**src/rtl/io_bank_if.sv**
```systemverilog
// io_bank_if: config, core-side and pad-side signal bundle for io_bank_ctrl
interface io_bank_if #(
  parameter int NUM_IO     = 8,
  parameter int CONF_WIDTH = 3
);
  localparam int CFG_W = 4 + CONF_WIDTH;
  localparam int AW    = (NUM_IO > 1) ? $clog2(NUM_IO) : 1;
  logic                         cfg_we;
  logic [AW-1:0]                cfg_addr;
  logic [CFG_W-1:0]             cfg_wdata;
  logic [CFG_W-1:0]             cfg_rdata;
  logic [NUM_IO-1:0]            core_out;
  logic [NUM_IO-1:0]            core_oe;
  logic [NUM_IO-1:0]            core_in;
  logic [NUM_IO-1:0]            irq_clr;
  logic [NUM_IO-1:0]            irq_pending;
  logic                         irq;
  logic [NUM_IO-1:0]            pad_out;
  logic [NUM_IO-1:0]            pad_oe;
  logic [NUM_IO-1:0]            pad_in;
  logic [NUM_IO*CONF_WIDTH-1:0] pad_cfg;
  modport slave (
    input  cfg_we, cfg_addr, cfg_wdata, core_out, core_oe, irq_clr, pad_in,
    output cfg_rdata, core_in, irq_pending, irq, pad_out, pad_oe, pad_cfg
  );
  modport master (
    output cfg_we, cfg_addr, cfg_wdata, core_out, core_oe, irq_clr, pad_in,
    input  cfg_rdata, core_in, irq_pending, irq, pad_out, pad_oe, pad_cfg
  );
endinterface

```
**src/rtl/io_bank_ctrl.sv**
```systemverilog
// io_bank_ctrl: per-channel pad muxing, input sync/glitch filter and edge interrupts
module io_bank_ctrl #(
  parameter int NUM_IO     = 8,
  parameter int CONF_WIDTH = 3,
  parameter int FILT_LEN   = 4
) (
  input logic      clk,
  input logic      rst,
  io_bank_if.slave io
);
  localparam int CFG_W = 4 + CONF_WIDTH;
  localparam int AW    = (NUM_IO > 1) ? $clog2(NUM_IO) : 1;
  localparam int CW    = $clog2(FILT_LEN);

  logic [CFG_W-1:0]             r_cfg [NUM_IO];
  logic [CW-1:0]                r_cnt [NUM_IO];
  logic [NUM_IO-1:0]            r_s1, r_s2, r_filt, r_core_in, r_prev, r_pend, r_pad_out, r_pad_oe;
  logic [NUM_IO-1:0]            w_sel, w_wclr, w_m0, w_m1, w_fe, w_ie;
  logic [NUM_IO*CONF_WIDTH-1:0] w_pad_cfg;
  logic                         w_ok;

  assign w_ok = {1'b0, io.cfg_addr} < (AW+1)'(NUM_IO);

  always_comb begin
    w_sel     = '0;
    w_wclr    = '0;
    w_m0      = '0;
    w_m1      = '0;
    w_fe      = '0;
    w_ie      = '0;
    w_pad_cfg = '0;
    for (int i = 0; i < NUM_IO; i++) begin
      w_sel[i]  = w_ok && io.cfg_we && io.cfg_addr == AW'(i);
      w_wclr[i] = w_sel[i] && !io.cfg_wdata[3];
      w_m0[i]   = r_cfg[i][0];
      w_m1[i]   = r_cfg[i][1];
      w_fe[i]   = r_cfg[i][2];
      w_ie[i]   = r_cfg[i][3];
      w_pad_cfg[i*CONF_WIDTH +: CONF_WIDTH] = r_cfg[i][CFG_W-1:4];
    end
  end

  always_ff @(posedge clk) begin
    for (int i = 0; i < NUM_IO; i++) begin
      if (rst) begin
        r_cfg[i]  <= '0;
        r_cnt[i]  <= '0;
        r_filt[i] <= 1'b0;
      end else begin
        if (w_sel[i]) r_cfg[i] <= io.cfg_wdata;
        if (!w_fe[i]) begin
          r_filt[i] <= r_s2[i];
          r_cnt[i]  <= '0;
        end else if (r_s2[i] == r_filt[i]) begin
          r_cnt[i]  <= '0;
        end else if (r_cnt[i] == CW'(FILT_LEN-1)) begin
          r_filt[i] <= r_s2[i];
          r_cnt[i]  <= '0;
        end else begin
          r_cnt[i]  <= r_cnt[i] + 1'b1;
        end
      end
    end
    if (rst) begin
      r_s1      <= '0;
      r_s2      <= '0;
      r_core_in <= '0;
      r_prev    <= '0;
      r_pend    <= '0;
      r_pad_out <= '0;
      r_pad_oe  <= '0;
    end else begin
      r_s1      <= io.pad_in;
      r_s2      <= r_s1;
      r_pad_oe  <= w_m0 & (~w_m1 | io.core_oe);
      r_pad_out <= w_m0 & io.core_out;
      r_core_in <= w_m1 & ((w_fe & r_filt) | (~w_fe & r_s2));
      r_prev    <= r_core_in;
      // config write with irq_en=0 beats a new edge, which beats irq_clr
      r_pend    <= ~w_wclr & ((w_ie & (r_core_in ^ r_prev)) | (r_pend & ~io.irq_clr));
    end
  end

  assign io.cfg_rdata   = w_ok ? r_cfg[io.cfg_addr] : '0;
  assign io.core_in     = r_core_in;
  assign io.irq_pending = r_pend;
  assign io.irq         = |r_pend;
  assign io.pad_out     = r_pad_out;
  assign io.pad_oe      = r_pad_oe;
  assign io.pad_cfg     = w_pad_cfg;
endmodule

```
**src/flat_wrapper.sv**
```systemverilog
// flat-port wrapper written by rule: the top's interface ports become plain ports
module io_bank_ctrl_flat 
#(
  parameter int NUM_IO     = 8,
  parameter int CONF_WIDTH = 3,
  parameter int FILT_LEN   = 4
)
  (clk, rst, io_cfg_we, io_cfg_addr, io_cfg_wdata, io_core_out, io_core_oe, io_irq_clr, io_pad_in, io_cfg_rdata, io_core_in, io_irq_pending, io_irq, io_pad_out, io_pad_oe, io_pad_cfg);
  io_bank_if #(.NUM_IO(NUM_IO), .CONF_WIDTH(CONF_WIDTH)) io_i ();
  input logic clk;
  input logic rst;
  input wire logic [$bits(io_i.cfg_we)-1:0] io_cfg_we;
  input wire logic [$bits(io_i.cfg_addr)-1:0] io_cfg_addr;
  input wire logic [$bits(io_i.cfg_wdata)-1:0] io_cfg_wdata;
  input wire logic [$bits(io_i.core_out)-1:0] io_core_out;
  input wire logic [$bits(io_i.core_oe)-1:0] io_core_oe;
  input wire logic [$bits(io_i.irq_clr)-1:0] io_irq_clr;
  input wire logic [$bits(io_i.pad_in)-1:0] io_pad_in;
  output wire logic [$bits(io_i.cfg_rdata)-1:0] io_cfg_rdata;
  output wire logic [$bits(io_i.core_in)-1:0] io_core_in;
  output wire logic [$bits(io_i.irq_pending)-1:0] io_irq_pending;
  output wire logic [$bits(io_i.irq)-1:0] io_irq;
  output wire logic [$bits(io_i.pad_out)-1:0] io_pad_out;
  output wire logic [$bits(io_i.pad_oe)-1:0] io_pad_oe;
  output wire logic [$bits(io_i.pad_cfg)-1:0] io_pad_cfg;
  assign io_i.cfg_we = io_cfg_we;
  assign io_i.cfg_addr = io_cfg_addr;
  assign io_i.cfg_wdata = io_cfg_wdata;
  assign io_i.core_out = io_core_out;
  assign io_i.core_oe = io_core_oe;
  assign io_i.irq_clr = io_irq_clr;
  assign io_i.pad_in = io_pad_in;
  assign io_cfg_rdata = io_i.cfg_rdata;
  assign io_core_in = io_i.core_in;
  assign io_irq_pending = io_i.irq_pending;
  assign io_irq = io_i.irq;
  assign io_pad_out = io_i.pad_out;
  assign io_pad_oe = io_i.pad_oe;
  assign io_pad_cfg = io_i.pad_cfg;
  io_bank_ctrl #(.NUM_IO(NUM_IO), .CONF_WIDTH(CONF_WIDTH), .FILT_LEN(FILT_LEN)) u_core (.clk(clk), .rst(rst), .io(io_i));
endmodule
```
**config.mk**
```make
export PLATFORM = asap7
export DESIGN_NAME = io_bank_ctrl_flat
export DESIGN_NICKNAME = d
export VERILOG_FILES = /design/src/rtl/io_bank_if.sv /design/src/rtl/io_bank_ctrl.sv /design/src/flat_wrapper.sv
export SDC_FILE = /design/constraint.sdc
export NUM_CORES = 1
export LEC_CHECK = 0
export BUFFER_PORTS_ARGS = -buffer_cell BUFx2_ASAP7_75t_R
export CORE_MARGIN = 1
export CORE_UTILIZATION = 52
export CORNER = WC
export CTS_CLUSTER_SIZE = 40
export DETAILED_ROUTE_END_ITERATION = 7
export GPL_TIMING_DRIVEN = 0
export PLACE_DENSITY_LB_ADDON = 0.3
export SLEW_MARGIN = 20
export SYNTH_ARGS = -nofsm -noshare
export SYNTH_HDL_FRONTEND = slang
export SYNTH_SLANG_ARGS = --single-unit
```
**constraint.sdc**
```tcl
# times in ps, capacitances in fF
create_clock -name clk -period 556 [get_ports clk]
set_input_delay 83.4 -clock clk [delete_from_list [all_inputs] [get_ports clk]]
set_output_delay 83.4 -clock clk [all_outputs]
set_load 5 [all_outputs]
```
**asap7_excerpts/config.mk**
```make
# From asap7/config.mk (excerpt)
# A value set with ?= is a default, which the design's own settings replace.
export DONT_USE_CELLS          = *x1p*_ASAP7* *xp*_ASAP7*
export DONT_USE_CELLS          += SDF* ICG*
export IO_PLACER_H             ?= M4
export IO_PLACER_V             ?= M5
export MIN_ROUTING_LAYER       ?= M2
export MIN_CLK_ROUTING_LAYER   ?= M4
export MAX_ROUTING_LAYER       ?= M7
```
**asap7_excerpts/tech.lef**
```lef
# From asap7/lef/asap7_tech_1x_201209.lef (excerpt)
LAYER M2
  TYPE ROUTING ;
  DIRECTION HORIZONTAL ;
  WIDTH 0.018 ;
  PITCH 0.045 0.036 ;
END M2
LAYER M3
  TYPE ROUTING ;
  DIRECTION VERTICAL ;
  PITCH 0.036 ;
  WIDTH 0.018 ;
END M3
LAYER M4
  TYPE ROUTING ;
  DIRECTION HORIZONTAL ;
  PITCH 0.048 ;
  WIDTH 0.024 ;
END M4
LAYER M5
  TYPE ROUTING ;
  DIRECTION VERTICAL ;
  PITCH 0.048 ;
  WIDTH 0.024 ;
END M5
LAYER M6
  TYPE ROUTING ;
  DIRECTION HORIZONTAL ;
  PITCH 0.064 ;
  WIDTH 0.032 ;
END M6
LAYER M7
  TYPE ROUTING ;
  DIRECTION VERTICAL ;
  PITCH 0.064 ;
  WIDTH 0.032 ;
  TYPE ROUTING ;
  DIRECTION VERTICAL ;
END M7
# From asap7/lef/asap7sc7p5t_28_R_1x_220121a.lef (excerpt)
SITE asap7sc7p5t
  CLASS CORE ;
  SIZE 0.054 BY 0.270 ;
END asap7sc7p5t
```
**asap7_excerpts/setRC.tcl**
```tcl
# From asap7/setRC.tcl (excerpt)
# kohm/um and fF/um, for estimates until the routed wires are extracted.
set_layer_rc -layer M2 -resistance 4.62311E-02 -capacitance 1.84542E-01
set_layer_rc -layer M3 -resistance 3.63251E-02 -capacitance 1.53955E-01
set_layer_rc -layer M4 -resistance 2.03083E-02 -capacitance 1.89434E-01
set_layer_rc -layer M5 -resistance 1.93005E-02 -capacitance 1.71593E-01
set_layer_rc -layer M6 -resistance 1.18619E-02 -capacitance 1.76146E-01
set_layer_rc -layer M7 -resistance 1.25311E-02 -capacitance 1.47030E-01
set_wire_rc -signal -resistance 3.23151E-02 -capacitance 1.73323E-01
set_wire_rc -clock -resistance 5.13971E-02 -capacitance 1.44549E-01
```
**asap7_excerpts/cells.lib**
```liberty
/* Excerpt of the cell library that the flow read, with its values unchanged. It holds, for a
   selection of cell families, the type with the most instances after synthesis of run 1. Some cells
   of the worst setup path after synthesis of run 1 are included. Some of that path's arcs have
   their delay table, with only the index points near the path's slews and loads. Of an arc's
   conditions, only those that set its delay on the path are kept. The other tables are samples, cut
   to their first index points. All files have the units and conditions of the first. Other cells,
   attributes and tables are omitted. */
/* asap7/lib/NLDM/asap7sc7p5t_AO_RVT_SS_nldm_211120.lib.gz */
library (asap7sc7p5t_AO_RVT_SS_nldm_211120) {
  delay_model : table_lookup;
  capacitive_load_unit (1,ff);
  leakage_power_unit : "1pW";
  time_unit : "1ps";
  voltage_unit : "1V";
  input_threshold_pct_fall : 50;
  input_threshold_pct_rise : 50;
  nom_temperature : 100;
  nom_voltage : 0.63;
  output_threshold_pct_fall : 50;
  output_threshold_pct_rise : 50;
  slew_lower_threshold_pct_fall : 10;
  slew_lower_threshold_pct_rise : 10;
  slew_upper_threshold_pct_fall : 90;
  slew_upper_threshold_pct_rise : 90;
  operating_conditions (PVT_0P63V_100C) {
    process : 1;
    temperature : 100;
    voltage : 0.63;
  }
  lu_table_template (delay_template_7x7_x1) {
    variable_1 : input_net_transition;
    variable_2 : total_output_net_capacitance;
  }
  cell (AO21x1_ASAP7_75t_R) {
    area : 0.08748;
    pin (Y) {
      direction : output;
      function : "(A1 * A2) + (B)";
      timing () {
        related_pin : "B";
        timing_sense : positive_unate;
        timing_type : combinational;
        when : "(!A1 * A2)";
        cell_fall (delay_template_7x7_x1) {
          index_1 ("10, 20");
          index_2 ("0.72, 1.44");
          values ( \
            "32.5565, 37.1781", \
            "34.9007, 39.5338" \
          );
        }
      }
    }
    pin (A1) {
      direction : input;
      capacitance : 0.514506;
    }
    pin (A2) {
      direction : input;
      capacitance : 0.528252;
    }
    pin (B) {
      direction : input;
      capacitance : 0.529141;
    }
  }
  cell (AOI21x1_ASAP7_75t_R) {
    area : 0.11664;
    pin (Y) {
      direction : output;
      function : "(!A1 * !B) + (!A2 * !B)";
      timing () {
        related_pin : "A2";
        timing_sense : negative_unate;
        timing_type : combinational;
        cell_rise (delay_template_7x7_x1) {
          index_1 ("5, 10, 20");
          index_2 ("2.88, 5.76, 11.52");
          values ( \
            "28.5967, 46.8341, 83.2848", \
            "30.0598, 48.3105, 84.7338", \
            "32.6812, 50.951, 87.3792" \
          );
        }
      }
    }
    pin (A1) {
      direction : input;
      capacitance : 1.02945;
    }
    pin (A2) {
      direction : input;
      capacitance : 0.885352;
    }
    pin (B) {
      direction : input;
      capacitance : 1.06635;
    }
  }
}
/* asap7/lib/NLDM/asap7sc7p5t_INVBUF_RVT_SS_nldm_220122.lib.gz */
library (asap7sc7p5t_INVBUF_RVT_SS_nldm_211120) {
  lu_table_template (delay_template_7x7_x1) {
    variable_1 : input_net_transition;
    variable_2 : total_output_net_capacitance;
  }
  cell (BUFx3_ASAP7_75t_R) {
    area : 0.08748;
    pin (Y) {
      direction : output;
      function : "A";
      timing () {
        related_pin : "A";
        timing_sense : positive_unate;
        timing_type : combinational;
        cell_fall (delay_template_7x7_x1) {
          index_1 ("10, 20, 40");
          index_2 ("5.76, 11.52");
          values ( \
            "35.4588, 45.4512", \
            "39.1304, 49.1311", \
            "46.0787, 56.0753" \
          );
        }
      }
    }
    pin (A) {
      direction : input;
      capacitance : 0.587707;
    }
  }
  cell (BUFx6f_ASAP7_75t_R) {
    area : 0.1458;
    pin (Y) {
      direction : output;
      function : "A";
      timing () {
        related_pin : "A";
        timing_sense : positive_unate;
        timing_type : combinational;
        cell_fall (delay_template_7x7_x1) {
          index_1 ("5, 10");
          index_2 ("2.88, 5.76, 11.52");
          values ( \
            "23.4347, 26.8166, 32.4494", \
            "25.3251, 28.6431, 34.2268" \
          );
        }
      }
    }
    pin (A) {
      direction : input;
      capacitance : 1.11924;
    }
  }
  cell (INVx1_ASAP7_75t_R) {
    area : 0.04374;
    leakage_power () {
      value : 707.158;
    }
    pin (Y) {
      direction : output;
      function : "!A";
    }
    pin (A) {
      direction : input;
      capacitance : 0.578766;
    }
  }
}
/* asap7/lib/NLDM/asap7sc7p5t_OA_RVT_SS_nldm_211120.lib.gz */
library (asap7sc7p5t_OA_RVT_SS_nldm_211120) {
  lu_table_template (delay_template_7x7_x1) {
    variable_1 : input_net_transition;
    variable_2 : total_output_net_capacitance;
  }
  cell (OA211x2_ASAP7_75t_R) {
    area : 0.11664;
    leakage_power () {
      value : 2244.72;
    }
    pin (Y) {
      direction : output;
      function : "(A1 * B * C) + (A2 * B * C)";
    }
    pin (A1) {
      direction : input;
      capacitance : 0.452518;
    }
    pin (A2) {
      direction : input;
      capacitance : 0.481403;
    }
    pin (B) {
      direction : input;
      capacitance : 0.364942;
    }
    pin (C) {
      direction : input;
      capacitance : 0.375156;
    }
  }
  cell (OA222x2_ASAP7_75t_R) {
    area : 0.17496;
    pin (Y) {
      direction : output;
      function : "(A1 * B1 * C1) + (A1 * B1 * C2) + (A1 * B2 * C1) + (A1 * B2 * C2) + (A2 * B1 * C1) + (A2 * B1 * C2) + (A2 * B2 * C1) + (A2 * B2 * C2)";
      timing () {
        related_pin : "C1";
        timing_sense : positive_unate;
        timing_type : combinational;
        when : "(!A1 * A2 * !B1 * B2 * !C2)";
        cell_fall (delay_template_7x7_x1) {
          index_1 ("10, 20, 40");
          index_2 ("1.44, 2.88, 5.76");
          values ( \
            "49.5246, 55.7793, 65.666", \
            "52.3633, 58.6233, 68.4968", \
            "58.5269, 64.7731, 74.6422" \
          );
        }
      }
    }
    pin (A1) {
      direction : input;
      capacitance : 0.547698;
    }
    pin (A2) {
      direction : input;
      capacitance : 0.503609;
    }
    pin (B1) {
      direction : input;
      capacitance : 0.502966;
    }
    pin (B2) {
      direction : input;
      capacitance : 0.459645;
    }
    pin (C1) {
      direction : input;
      capacitance : 0.506426;
    }
    pin (C2) {
      direction : input;
      capacitance : 0.476348;
    }
  }
}
/* asap7/lib/NLDM/asap7sc7p5t_SEQ_RVT_SS_nldm_220123.lib */
library (asap7sc7p5t_SEQ_RVT_SS_nldm_220123) {
  power_lut_template (passive_power_template_7x1) {
    variable_1 : input_transition_time;
  }
  cell (DFFHQNx1_ASAP7_75t_R) {
    area : 0.2916;
    leakage_power () {
      value : 3148.24;
    }
    pin (QN) {
      direction : output;
      function : "IQN";
    }
    pin (CLK) {
      direction : input;
      capacitance : 0.446638;
      internal_power () {
        when : "(!D * !QN)";
        fall_power (passive_power_template_7x1) {
          index_1 ("5, 10, 20");
          values ( \
            "0.451302, 0.449199, 0.445102" \
          );
        }
      }
    }
    pin (D) {
      direction : input;
      capacitance : 0.524726;
    }
    ff (IQN,IQNN) {
      clocked_on : "CLK";
      next_state : "!D";
    }
  }
}
/* asap7/lib/NLDM/asap7sc7p5t_SIMPLE_RVT_SS_nldm_211120.lib.gz */
library (asap7sc7p5t_SIMPLE_RVT_SS_nldm_211120) {
  lu_table_template (delay_template_7x7_x1) {
    variable_1 : input_net_transition;
    variable_2 : total_output_net_capacitance;
  }
  cell (AND2x2_ASAP7_75t_R) {
    area : 0.08748;
    pin (Y) {
      direction : output;
      function : "(A * B)";
      timing () {
        related_pin : "B";
        timing_sense : positive_unate;
        timing_type : combinational;
        cell_fall (delay_template_7x7_x1) {
          index_1 ("20, 40");
          index_2 ("1.44, 2.88");
          values ( \
            "33.7086, 38.4094", \
            "40.9098, 45.5245" \
          );
        }
      }
    }
    pin (A) {
      direction : input;
      capacitance : 0.447496;
    }
    pin (B) {
      direction : input;
      capacitance : 0.490388;
    }
  }
}
```
After elaboration in Yosys (flattened, before gate mapping)
Memories as Yosys holds them, arrays and structs flattened.
Index checks and enable logic that the tools add are counted.
W data, S select, Z words.
{"block": "classes", "add_sub_neg": 8, "reduce_logical": 27, "bitwise_logic": 56, "eq_ne": 39, "muxes": 226}
{"op": "$mux W1", "count": 186}
{"op": "$and A8 B8 Y8", "count": 8}
{"op": "$mux W2", "count": 32}
{"op": "$mux W7", "count": 8}
{"op": "$or A1 B1 Y1", "count": 40}
{"op": "$ne A2 B2 Y1 const B", "count": 16}
{"op": "$not A8 Y8", "count": 4}
{"op": "$or A8 B8 Y8", "count": 3}
{"op": "$add A2 B1 Y2 const B", "count": 8}
{"op": "$eq A2 B2 Y1 const B", "count": 8}
{"op": "$logic_and A1 B1 Y1", "count": 16}
{"op": "$reduce_and A2 Y1", "count": 8}
{"op": "$eq A3 B3 Y1 const B", "count": 4}
{"op": "$eq A1 B1 Y1", "count": 8}
{"op": "$reduce_or A8 Y1", "count": 1}
{"op": "$xor A8 B8 Y8", "count": 1}
{"op": "$eq A3 B2 Y1 const B", "count": 2}
{"op": "$eq A3 B1 Y1 const B", "count": 1}
{"op": "$logic_not A3 Y1", "count": 1}
{"op": "$logic_not A1 Y1", "count": 1}
{"block": "totals", "word_cells": 373, "output_inout_bits": 64, "register_bits": 64, "inputBits": 45, "n_memories": 2, "mem_bits_rw": 72}
{"name": "u_core.r_cfg", "depth": 8, "word_bits": 7, "rd": 9, "rd_clocked_by_memory_dff": 0, "wr": 8, "line": "io_bank_ctrl.sv:15", "text": "logic [CFG_W-1:0] r_cfg [NUM_IO];"}
{"name": "u_core.r_cnt", "depth": 8, "word_bits": 2, "rd": 8, "rd_clocked_by_memory_dff": 0, "wr": 8, "line": "io_bank_ctrl.sv:16", "text": "logic [CW-1:0] r_cnt [NUM_IO];"}

Logic depth before layout (Yosys ltp)
Gate-level depths: netlist of run 1.
An unclocked memory read counts as a cell.
{"block": "depth", "word_depth": 9, "ltp_mapped": 8, "ltp_nobuf": 4}

Worst setup path before layout of run 1
No wires, ideal clock.
{"block": "synth_timing", "kind": "input port to output port", "from": "input io_cfg_addr[0]", "to": "output io_cfg_rdata[2]", "required_time_ps": 472.6, "arrival_time_ps": 306.6, "path_stages": 6, "n_path_buf": 2, "setup_slack_ps": 166.0, "path_cell_list": "BUFx6f BUFx3 AND2x2 AO21x1 OA222x2 AOI21x1"}
{"block": "synth_via", "elab_chain_cells": 1}
{"element": "from (decl)", "line": "flat_wrapper.sv:13", "text": "input wire logic [$bits(io_i.cfg_addr)-1:0] io_cfg_addr;"}
{"element": "$mem_v2 Z8 W7"}
{"element": "to (decl)", "line": "flat_wrapper.sv:19", "text": "output wire logic [$bits(io_i.cfg_rdata)-1:0] io_cfg_rdata;"}
Every way passes these cells.

Use of the excerpt's cells after synthesis of run 1
{"lib_cell": "DFFHQNx1", "count": 136, "area_um2": 39.658}
{"lib_cell": "INVx1", "count": 87, "area_um2": 3.805}
{"lib_cell": "OA211x2", "count": 83, "area_um2": 9.681}
{"lib_cell": "BUFx3", "count": 48, "area_um2": 4.199}
{"lib_cell": "AND2x2", "count": 37, "area_um2": 3.237}
{"lib_cell": "BUFx6f", "count": 22, "area_um2": 3.208}
{"lib_cell": "AO21x1", "count": 13, "area_um2": 1.137}
{"lib_cell": "OA222x2", "count": 3, "area_um2": 0.525}
{"lib_cell": "AOI21x1", "count": 3, "area_um2": 0.350}
{"lib_cell": "types not in the excerpt (20)", "count": 284, "area_um2": 27.527}
{"lib_cell": "total", "count": 716, "area_um2": 93.327}

Cell delays on the worst setup path before layout of run 1
No wires, ideal clock.
{"block": "synth_launch", "kind": "input port to output port", "port_arrival_ps": 83.4}
{"lib_cell": "BUFx6f", "arc": "A->Y", "edges": "fall->fall", "input_transition_ps": 0.0, "fanout": 10, "load_fF": 6.48, "arc_delay_ps": 25.7, "t_out_ps": 109.1}
{"lib_cell": "BUFx3", "arc": "A->Y", "edges": "fall->fall", "input_transition_ps": 18.2, "fanout": 10, "load_fF": 5.77, "arc_delay_ps": 38.5, "t_out_ps": 147.6}
{"lib_cell": "AND2x2", "arc": "B->Y", "edges": "fall->fall", "input_transition_ps": 26.5, "fanout": 1, "load_fF": 0.53, "arc_delay_ps": 33.1, "t_out_ps": 180.7}
{"lib_cell": "AO21x1", "arc": "B->Y", "edges": "fall->fall", "input_transition_ps": 12.6, "fanout": 1, "load_fF": 0.50, "arc_delay_ps": 31.8, "t_out_ps": 212.4}
{"lib_cell": "OA222x2", "arc": "C1->Y", "edges": "fall->fall", "input_transition_ps": 14.5, "fanout": 1, "load_fF": 0.88, "arc_delay_ps": 48.4, "t_out_ps": 260.8}
{"lib_cell": "AOI21x1", "arc": "A2->Y", "edges": "fall->rise", "input_transition_ps": 18.6, "fanout": 1, "load_fF": 5.00, "arc_delay_ps": 45.8, "t_out_ps": 306.6}
{"block": "synth_capture", "arrival_time_ps": 306.6, "required_time_ps": 472.6, "setup_slack_ps": 166.0}

==> impl_results.md, run 1 <==
- Status: finished clean
- Iteration-0 DRC Markers: 135
- H-tree depth: 4
- CP Launch Point: u_core.r_cfg[5][1]$_SDFFCE_PN0P_
- Final period util: 0.949
- Routed len/inst: 1.96 um
- Clk Latency, worst-skew pair: 127 ps
- Die Area: 237 um^2
- Root Buffer: BUFx4
- ANT nets after route: 0
- First-pass GRT wire length: 2990 um
- Net count, final: 912
- Crit path max-delay family: flip-flops
- Hold Path Sink: u_core.r_s1[1]$_SDFF_PP0_
- WHS Path Cells: 3
- Fin util: 0.638
- Slew Viols, Final: 0
- Crit path kind: register to output port
- Via density: 6.40
- Start of the worst register-to-register path: u_core.r_cfg[1][2]$_SDFFCE_PN0P_
- Die Width: 15.4 um
- Setup ws final: 28.5 ps
- Largest net degree at the start of global routing: 17
- Multi-input logic area: 37.8 um^2
- Avg Synthesized Cell Area: 0.130 um^2
- HP Start: io_pad_in[1]
- Worst-Margin Slew: 108 ps
- DR vias: 6260
- Worst setup SP type: register
- Port Buffer Count: 107
- Unrepaired setup endpoints after global routing: false
- TNS Setup: 0 ps
- Reg2Reg Setup Slack: 257 ps
- Hold Crit Class: primary input to register
- Cells after Synth: 716
- Clock skew: 9.45 ps
- Worst r2r dst: u_core.r_filt[1]$_SDFFE_PP0P_
- Vias in the first global route: 6108
- CP max FO: 4
- Max incr delay on CP: 104 ps
- Worst Setup End Kind: output port
- Synthesis Warnings: 1
- Pre-antenna DRT Iters: 4
- Final HPWL DP: 1440 um
- CTS tree: done
- Final worst path period need: 527 ps
- Ports: 109
- ANT cells: 0
- Static leakage: 1.70 uW
- Post-synthesis sequential area ratio: 0.425
- Clock buffer count from CTS: 17
- Core area: 176 um^2
- Critical path, cell by cell: NAND2x1, OA211x2, OR4x1, OA21x2, BUFx2
- Synthesized flop and latch total: 136
- Worst-path clk slew: 24 ps
- Worst Reg-to-Reg Cells: 4
- Peak VDD IR: 2.00 mV
- Critical path data arrival time: 444 ps
- Fillers: 920
- WL final: 1910 um
- FP Rows: 49
- Max cap viols: 0
- DP Worst Slack: 77.8 ps
- Clock Path Buffers: 2
- WHS: 10.6 ps
- Final setup viols: 0
- Cell Pwr Density: 5130 nW/um^2
- Storage cell area: 39.7 um^2
- P&R area growth vs syn: 20.7%
- Clock sinks: 136
- WP buf/inv: 1
- Final hold vios: 0
- Required time of the critical path: 473 ps
- Synth Net Count: 761
- Fmax: 1900 MHz
- Slew headroom: 0.662
- Die Y: 15.4 um
- CP max stage cell: DFFHQNx1
- Post-Syn Area: 93.3 um^2
- GRT Resource Usage Total: 0.0993
- Share of layout cells above drive strength 1: 0.530
- GRT overflow: 0
- Drt drc: 0
- Yosys cell types: 29
- Starting Density: 0.529
- Gpl congestion: 0.548
-- tightest hold or removal path, stage by stage --
cell and delay [ps]:
BUFx2 23, BUFx2 26, AND2x2 27
-- placed cells by master, fill, tap and decap left out, types with 6 or more instances in the layout --
master / n
OR3x1: 12
AND3x1: 11
OR2x2: 6
AND2x2: 37
AO21x1: 13
BUFx10: 20
BUFx2: 186
NOR2x1: 40
OR4x1: 6
XNOR2x2: 8
AND4x1: 9
BUFx3: 48
NAND2x1: 83
INVx1: 87
XOR2x2: 16
BUFx6f: 22
OA21x2: 19
OA211x2: 83
DFFHQNx1: 136
OAI22x1: 8
-- kinds of logic (layout without fill, tap and decap cells) --
group	after synthesis	after routing	synth area share
AOI/OAI and AO/OA	134	134	0.167
and+or+nand+nor	206	206	0.196
xor gates and xnor gates	24	24	0.0412
buffers and inverters	216	380	0.170
DFF	136	136	0.425
-- through the flow --
stage / total power, uW / instances / area, um^2
CTS: 578 / 977 / 113
global route: 589 / 978 / 113
floorplan: 294 / 716 / 93.3
finish: 577 / 978 / 113
detailed placement: 309 / 921 / 104
global placement: 308 / 921 / 104
-- synthesized netlist by cell type --
| cell type | count | area, um^2 |
|---|---|---|
| AND2x2 | 37 | 3.24 |
| AND3x1 | 11 | 0.962 |
| AND4x1 | 9 | 0.919 |
| AND5x1 | 1 | 0.117 |
| AO21x1 | 13 | 1.14 |
| AOI211x1 | 3 | 0.525 |
| AOI21x1 | 3 | 0.350 |
| AOI22x1 | 1 | 0.146 |
| BUFx12f | 2 | 0.525 |
| BUFx2 | 54 | 3.94 |
| BUFx3 | 48 | 4.20 |
| BUFx4f | 1 | 0.117 |
| BUFx6f | 22 | 3.21 |
| DFFHQNx1 | 136 | 39.7 |
| INVx1 | 87 | 3.81 |
| INVx2 | 2 | 0.117 |
| NAND2x1 | 83 | 7.26 |
| NAND2x2 | 1 | 0.146 |
| NOR2x1 | 40 | 3.50 |
| OA211x2 | 83 | 9.68 |
| OA21x2 | 19 | 1.94 |
| OA222x2 | 3 | 0.525 |
| OAI21x1 | 1 | 0.117 |
| OAI22x1 | 8 | 1.17 |
| OR2x2 | 6 | 0.525 |
| OR3x1 | 12 | 1.05 |
| OR4x1 | 6 | 0.612 |
| XNOR2x2 | 8 | 1.28 |
| XOR2x2 | 16 | 2.57 |
-- sequential cells by signal, indices dropped and copies added, names as in the netlist --
signal                 count
u_core.r_cfg              56
u_core.r_cnt              16
u_core.io.core_in          8
u_core.io.irq_pending      8
u_core.io.pad_oe           8
u_core.io.pad_out          8
u_core.r_filt              8
u_core.r_prev              8
u_core.r_s1                8
u_core.r_s2                8
-- final cells by class --
| type | count | share of cell area |
|---|---|---|
| flip-flops and latches | 136 | 0.352 |
| multi-input cells | 364 | 0.335 |
| plain buffers | 127 | 0.106 |
| repair buffers | 132 | 0.0855 |
| clock buffers | 26 | 0.0509 |
| inverters | 89 | 0.0348 |
| well taps | 98 | 0.0254 |
| clock inverters | 6 | 0.00945 |
-- where the power goes --
group          switching [uW]  total [uW]  internal [uW]  leakage (uW)
Combinational            28.9        61.6           31.5          1.22
Sequential               5.83         242            236         0.352
Clock                    97.5         273            176         0.131
Total                     132         577            443          1.70
-- routing by layer --
layer / part of all wire / vias to the layer above / wire length (um) / global-route usage
M2: 0.37 / 3299 / 699 / 0.202
M5: 0.049 / 2 / 93 / 0.0390
M3: 0.51 / 322 / 968 / 0.209
M4: 0.079 / 98 / 152 / 0.0326
M1: - / 2539 / - / -
M7: 0 / - / 0 / 0
M6: 0 / 0 / 0 / 0
-- timing repair --
| action | in CTS | in global routing |
|---|---|---|
| hold endpoints to repair | 24 | 2 |
| setup buffers | 0 | 0 |
| gates resized for setup | 0 | 0 |
| hold buffers | 24 | 1 |
-- worst max-delay path by stage --
stage	cells past startpoint	end	slack [ps]
after floorplan	6	io_cfg_rdata[2]	166
after global placement	8	io_cfg_rdata[2]	78
after detailed placement	8	io_cfg_rdata[2]	78
after CTS	5	io_cfg_rdata[1]	27
after global routing	5	io_cfg_rdata[1]	19
final	5	io_cfg_rdata[1]	29
(Power assumes the default switching activity.)
==> inputs of run 2 (changes only) <==
ABC_AREA = 1   (was unset)
CORE_UTILIZATION = 30   (was 52)
GPL_TIMING_DRIVEN = unset   (was 0)
==> run 2 against run 1 <==
  * Count of clock-buffer cells in the layout down 2
  * Sequential power down 2%
  * Sequential cell count unchanged
  * Worst hold slack worse by 3.3 ps
  * Utilization down 28 points
  * Maximum frequency up 5.5%
  * Combinational power down 25%
  * Clock power down 4%
==> impl_results.md, run 2 <==
- Hold Crit Class: primary input to register
- ANT nets after route: 0
- Synth async-reset ratio: 0
- Clock Path Buffers: 2
- FP Rows: 64
- Cells after Synth: 692
- WHS: 7.28 ps
- Die Width: 19.5 um
- Root Buffer: BUFx4
- Slew Viols, Final: 0
- WHS Path Cells: 2
- Share of layout cells above drive strength 1: 0.298
- Yosys cell types: 28
- DP Cell Count: 873
- Static leakage: 1.37 uW
- Critical path data arrival time: 416 ps
- Final HPWL DP: 1530 um
- Worst Setup End Kind: output port
- Unrepaired setup endpoints after global routing: false
- Top Registers: u_core.r_cfg: 56 flops, u_core.r_cnt: 16 flops
- Critical path, cell by cell: INVx1, NAND2x1, AOI21x1, OAI21x1, NAND2x1, BUFx2
- Worst setup SP type: register
- Simple-gate share of the synthesized area: 0.230
- Adder-cell share of the synthesized area: 0
- Pre-antenna DRT Iters: 4
- TNS Setup: 0 ps
- Starting Density: 0.304
- H-tree depth: 4
- P&R area growth vs syn: 16.5%
- Post-synth top cells: 136 x DFFHQNx1, 105 x INVx1, 102 x NAND2x1
- Drt drc: 0
- Slew headroom: 0.350
- Max reg flops: 56
- Worst-path clk slew: 24 ps
- Layout Cells excl Fill: 931
- Max cap viols: 0
- Top_reg_cell synth: DFFHQNx1
- CTS tree: done
- Vias in the first global route: 5533
- Synth area leaders: DFFHQNx1 43%, NAND2x1 9.7%, AOI21x1 7.1%, INVx1 5.0%, OAI21x1 4.6%
- Die Area: 380 um^2
- GR Layer Usage M3: 0.125
- Levels on crit path: 6
- GRT Resource Usage Total: 0.0655
- Fmax: 2000 MHz
- Post-synthesis sequential area ratio: 0.432
- Crit path max-delay family: flip-flops
- Clk Latency, worst-skew pair: 124 ps
- Post-Syn Area: 91.8 um^2
- GRT overflow: 0
- Synth Net Count: 737
- Clock sinks: 136
- Die Y: 19.5 um
- Net count, final: 835
- Largest family of logic cells by synthesized area: simple AND/OR/NAND/NOR gates
- Gate power share: 0.085
- CP max FO: 3
- WP buf/inv: 2
- Largest net degree at the start of global routing: 32
- Switching share of power: 0.240
- Routed len/inst: 2.17 um
- Core area: 301 um^2
- Commonest non-fill, non-tap cell in the layout: BUFx2
- Clock share of power: 0.481
- Most Crowded Layer GR: M2
- Post-synthesis compound-gate area fraction: 0.196
- Count leader, synth: DFFHQNx1
- DP Worst Slack: 76.2 ps
- P_int: 414 uW
- First-pass GRT wire length: 3050 um
- Yosys top cell area share: 0.432
- Power share of the sequential group: 0.434
- DR vias: 5908
- Worst-Margin Slew: 208 ps
- Post CTS Setup Buffer Count: 0
- Setup ws final: 56.1 ps
- Global-route M4 utilization: 0.0201
- Via density: 6.35
- Fin util: 0.355
- Crit path kind: register to output port
- Ports: 109
- Peak VDD IR: 1.76 mV
- CP max stage cell: DFFHQNx1
- WL final: 2020 um
- Port Buffer Count: 108
- CP dominant cell by count: NAND2x1
- Max incr delay on CP: 98 ps
- Gpl congestion: 0.555
- Iteration-0 DRC Markers: 72
- Final setup viols: 0
- Cell Pwr Density: 5110 nW/um^2
- Sw power: 131 uW
- Commonest non-fill, non-tap cells in the layout: 138 x BUFx2, 136 x DFFHQNx1, 104 x INVx1
- Area leader, netlist: DFFHQNx1
- Final hold vios: 0
- Required time of the critical path: 473 ps
- Synthesis Warnings: 1
- Status: finished clean
- Post-synthesis xor/xnor area fraction: 0.0280
- GR Layer Usage M2: 0.154
- ANT cells: 0
- Worst Reg-to-Reg Cells: 4
- Final worst path period need: 500 ps
- Synthesized flop and latch total: 136
- Clock skew: 7.64 ps
- Final period util: 0.899
- Reg with most FFs: u_core.r_cfg
- Avg Synthesized Cell Area: 0.133 um^2
- Clock buffer count from CTS: 17
-- run 2: changes by cell type in the layout (fill, tap and decap cells not counted), sizes merged, moves of 11 or more --
cell / delta
AND4: +12
AND2: -27
OAI21: +35
OAI22: +20
BUF: -120
OR3: -11
NAND3: +12
AOI21: +53
NAND2: +30
OA211: -75
INV: +23
-- run 2: path summary, 6_finish.rpt --
check	startpoint	endpoint	slack, ps
worst max-delay path	u_core.r_cfg[7][2]$_SDFFCE_PN0P_	io_cfg_rdata[2]	56
worst min-delay path	io_core_oe[2]	u_core.io.pad_oe[2]$_SDFF_PP0_	7
worst max register to register	u_core.r_cfg[6][2]$_SDFFCE_PN0P_	u_core.r_cnt[1][5]$_SDFF_PN0_	272
worst min register to register	u_core.r_s1[5]$_SDFF_PP0_	u_core.r_s2[5]$_SDFF_PP0_	66
-- run 2: routing by layer --
layer	vias up	wire [um]
M1	2368	-
M2	3212	875
M3	255	945
M4	73	130
M5	0	70
M6	0	0
M7	-	0
-- run 2: timing repair --
action / in CTS / in global routing
resized for setup: 0 / 0
endpoints found under the hold margin: 24 / 2
hold buffers: 24 / 2
-- run 2: layout make-up --
cell class	instances	area [um^2]
Tap cell	128	3.73
Inverter	110	4.99
Clock buffer	24	5.32
Sequential cell	136	39.7
Multi-Input combinational cell	384	41.6
Timing Repair Buffer	141	10.4
Clock inverter	8	1.18
Fill cell	1459	195
-- run 2: kinds of logic after synthesis --
kind of cell	Yosys count
simple gates	216
compound gates	152
xor+xnor	16
buf+inv	172
flops	136
-- run 2: power by group through the flow --
stage | registers (uW) | clock network, uW | logic [uW]
global placement | 245 | 0 | 44.3
global route | 237 | 273 | 48.8
CTS | 237 | 265 | 46.6
detailed placement | 245 | 0 | 44.3
floorplan | 245 | 0 | 36.1
finish | 237 | 263 | 46.3
-- run 2: metrics by stage --
step / power [uW] / cell area, um^2
after floorplan: 281 / 91.8
after global placement: 289 / 98.5
after detailed placement: 289 / 98.5
after CTS: 549 / 107
after global routing: 559 / 107
final: 546 / 107
==> inputs of run 3 (changes only) <==
clock period = 640 ps   (was 556 ps; I/O delays follow)
==> run 3 against run 2 <==
  * Wire length is 0.79% lower
  * Worst hold slack lost 0.31 ps
  * Critical path depth unchanged
  * First-iteration DRC count grew 51%
  * Non-clock buffer count fell by 12
  * Die area unchanged
  * Via count down 0.90%
  * Design area fell by 1.4%
  * Count of clock-buffer cells in the layout up 2
  * Utilization is 0.48 points lower
  * Combinational power decreased by 15%
  * Sequential power down 13%
==> impl_results.md, run 3 (synthesis results as in run 2) <==
- Status: finished clean
- Routed len/inst: 2.18 um
- Iteration-0 DRC Markers: 109
- Final period util: 0.799
- P&R area growth vs syn: 14.9%
- Max cap viols: 0
- Clock buffer count from CTS: 17
- Clk Latency, worst-skew pair: 124 ps
- Static leakage: 1.35 uW
- Net count, final: 823
- Slew Viols, Final: 0
- WHS: 6.97 ps
- Commonest non-fill, non-tap cell in the layout: DFFHQNx1
- Post CTS Setup Buffer Count: 0
- H-tree depth: 4
- Critical path data arrival time: 416 ps
- Root Buffer: BUFx4
- ANT cells: 0
- M3 WL: 923 um
- Cell Pwr Density: 4460 nW/um^2
- CP Launch Point: u_core.r_cfg[6][2]$_SDFFCE_PN0P_
- Gpl congestion: 0.549
- Largest net degree at the start of global routing: 32
- Core area: 301 um^2
- FP Rows: 64
- Die Y: 19.5 um
- Top Registers: u_core.r_cfg: 56 flops, u_core.r_cnt: 16 flops
- Via density: 6.37
- Start of the worst register-to-register path: u_core.r_cfg[6][2]$_SDFFCE_PN0P_
- DR vias: 5855
- Worst-path clk slew: 23 ps
- Commonest non-fill, non-tap cells in the layout: 136 x DFFHQNx1, 129 x BUFx2, 104 x INVx1
- Max reg flops: 56
- CP max FO: 3
- M4 wire length: 139 um
- Reg with most FFs: u_core.r_cfg
- Port Buffer Count: 108
- CTS tree: done
- CP max stage cell: DFFHQNx1
- Worst Setup End Kind: output port
- Worst-Margin Slew: 210 ps
- Clock skew: 7.61 ps
- Share of layout cells above drive strength 1: 0.287
- Drt drc: 0
- Fmax: 1950 MHz
- Final HPWL DP: 1530 um
- Worst r2r dst: u_core.r_cnt[1][5]$_SDFF_PN0_
- Hold Crit Class: primary input to register
- Peak VDD IR: 1.53 mV
- Die Area: 380 um^2
- Unrepaired setup endpoints after global routing: false
- Vias in the first global route: 5441
- WL M2: 875 um
- Final worst path period need: 512 ps
- Slew headroom: 0.343
- Crit path kind: register to output port
- Final setup viols: 0
- Required time of the critical path: 544 ps
- Clock Path Buffers: 2
- Storage cell area: 39.7 um^2
- Worst Reg-to-Reg Cells: 4
- Final hold vios: 0
- TNS Setup: 0 ps
- ANT nets after route: 0
- GRT Resource Usage Total: 0.0658
- Starting Density: 0.304
- Fillers: 1502
- Setup crit end: io_cfg_rdata[2]
- Multi-input logic area: 41.6 um^2
- CP dominant cell by count: NAND2x1
- First-pass GRT wire length: 3040 um
- GRT overflow: 0
- Pre-antenna DRT Iters: 3
- WL final: 2010 um
- Clock sinks: 136
- Die Width: 19.5 um
- Critical path, cell by cell: INVx1, NAND2x1, AOI21x1, OAI21x1, NAND2x1, BUFx2
- Worst setup SP type: register
- Ports: 109
- Max incr delay on CP: 98 ps
- Reg2Reg Setup Slack: 360 ps
==> run 3: cell count changes in the layout (fill, tap and decap cells not counted), sizes merged <==
cell / before / now
BUF: 165 / 155
CKINVDC: 2 / 0
==> run 3: report_power, final <==
group          switching (uW)  internal (uW)
Clock                    80.9            143
Sequential               2.64            203
Combinational            25.8           12.6
Total                     109            359
==> run 3: critical path: cells and delay by family, from the launching register on <==
kind / cells / cell delay, ps
simple gates: 2 / 50
buf+inv: 2 / 97
flops: 1 / 98
compound gates: 2 / 46
==> run 3: worst min path at each step <==
stage                                          from  cells after the start                             endpoint  slack [ps]
final                                 io_irq_clr[2]                      4  u_core.io.irq_pending[2]$_SDFF_PP0_           7
after global routing                  io_irq_clr[2]                      4  u_core.io.irq_pending[2]$_SDFF_PP0_           3
after CTS                              io_pad_in[1]                      2            u_core.r_s1[1]$_SDFF_PP0_         0.3
after detailed placement  u_core.r_s1[3]$_SDFF_PP0_                      1            u_core.r_s2[3]$_SDFF_PP0_          72
after global placement    u_core.r_s1[0]$_SDFF_PP0_                      1            u_core.r_s2[0]$_SDFF_PP0_          72
after floorplan           u_core.r_s1[0]$_SDFF_PP0_                      1            u_core.r_s2[0]$_SDFF_PP0_          71
==> run 3: timing repair <==
action	4_1_cts	5_1_grt
endpoints found under the hold margin	10	6
resized for setup	0	0
hold buffers	10	6
==> run 3: final cells by class <==
type | instances | share of cell area
multi-input cells | 384 | 0.395
repair buffers | 129 | 0.0897
flip-flops and latches | 136 | 0.376
well taps | 128 | 0.0354
inverters | 110 | 0.0473
clock inverters | 6 | 0.00484
clock buffers | 26 | 0.0519
==> run 3: metrics by stage <==
stage	cells	util	total power [uW]	area, um^2	worst slack [ps]
after floorplan	692	-	244	91.8	237
after CTS	913	0.348	472	105	116
after global placement	871	0.326	251	98.3	140
final	919	0.350	470	105	128
after global routing	919	0.350	482	105	101
after detailed placement	871	0.326	251	98.3	142
==> run 3: metal layers <==
| metal | share of wire | GRT usage | vias to the layer above |
|---|---|---|---|
| M7 | 0 | 0 | - |
| M6 | 0 | 0 | 0 |
| M2 | 0.44 | 0.158 | 3169 |
| M1 | - | - | 2344 |
| M4 | 0.069 | 0.0218 | 78 |
| M5 | 0.033 | 0.0198 | 0 |
| M3 | 0.46 | 0.123 | 264 |
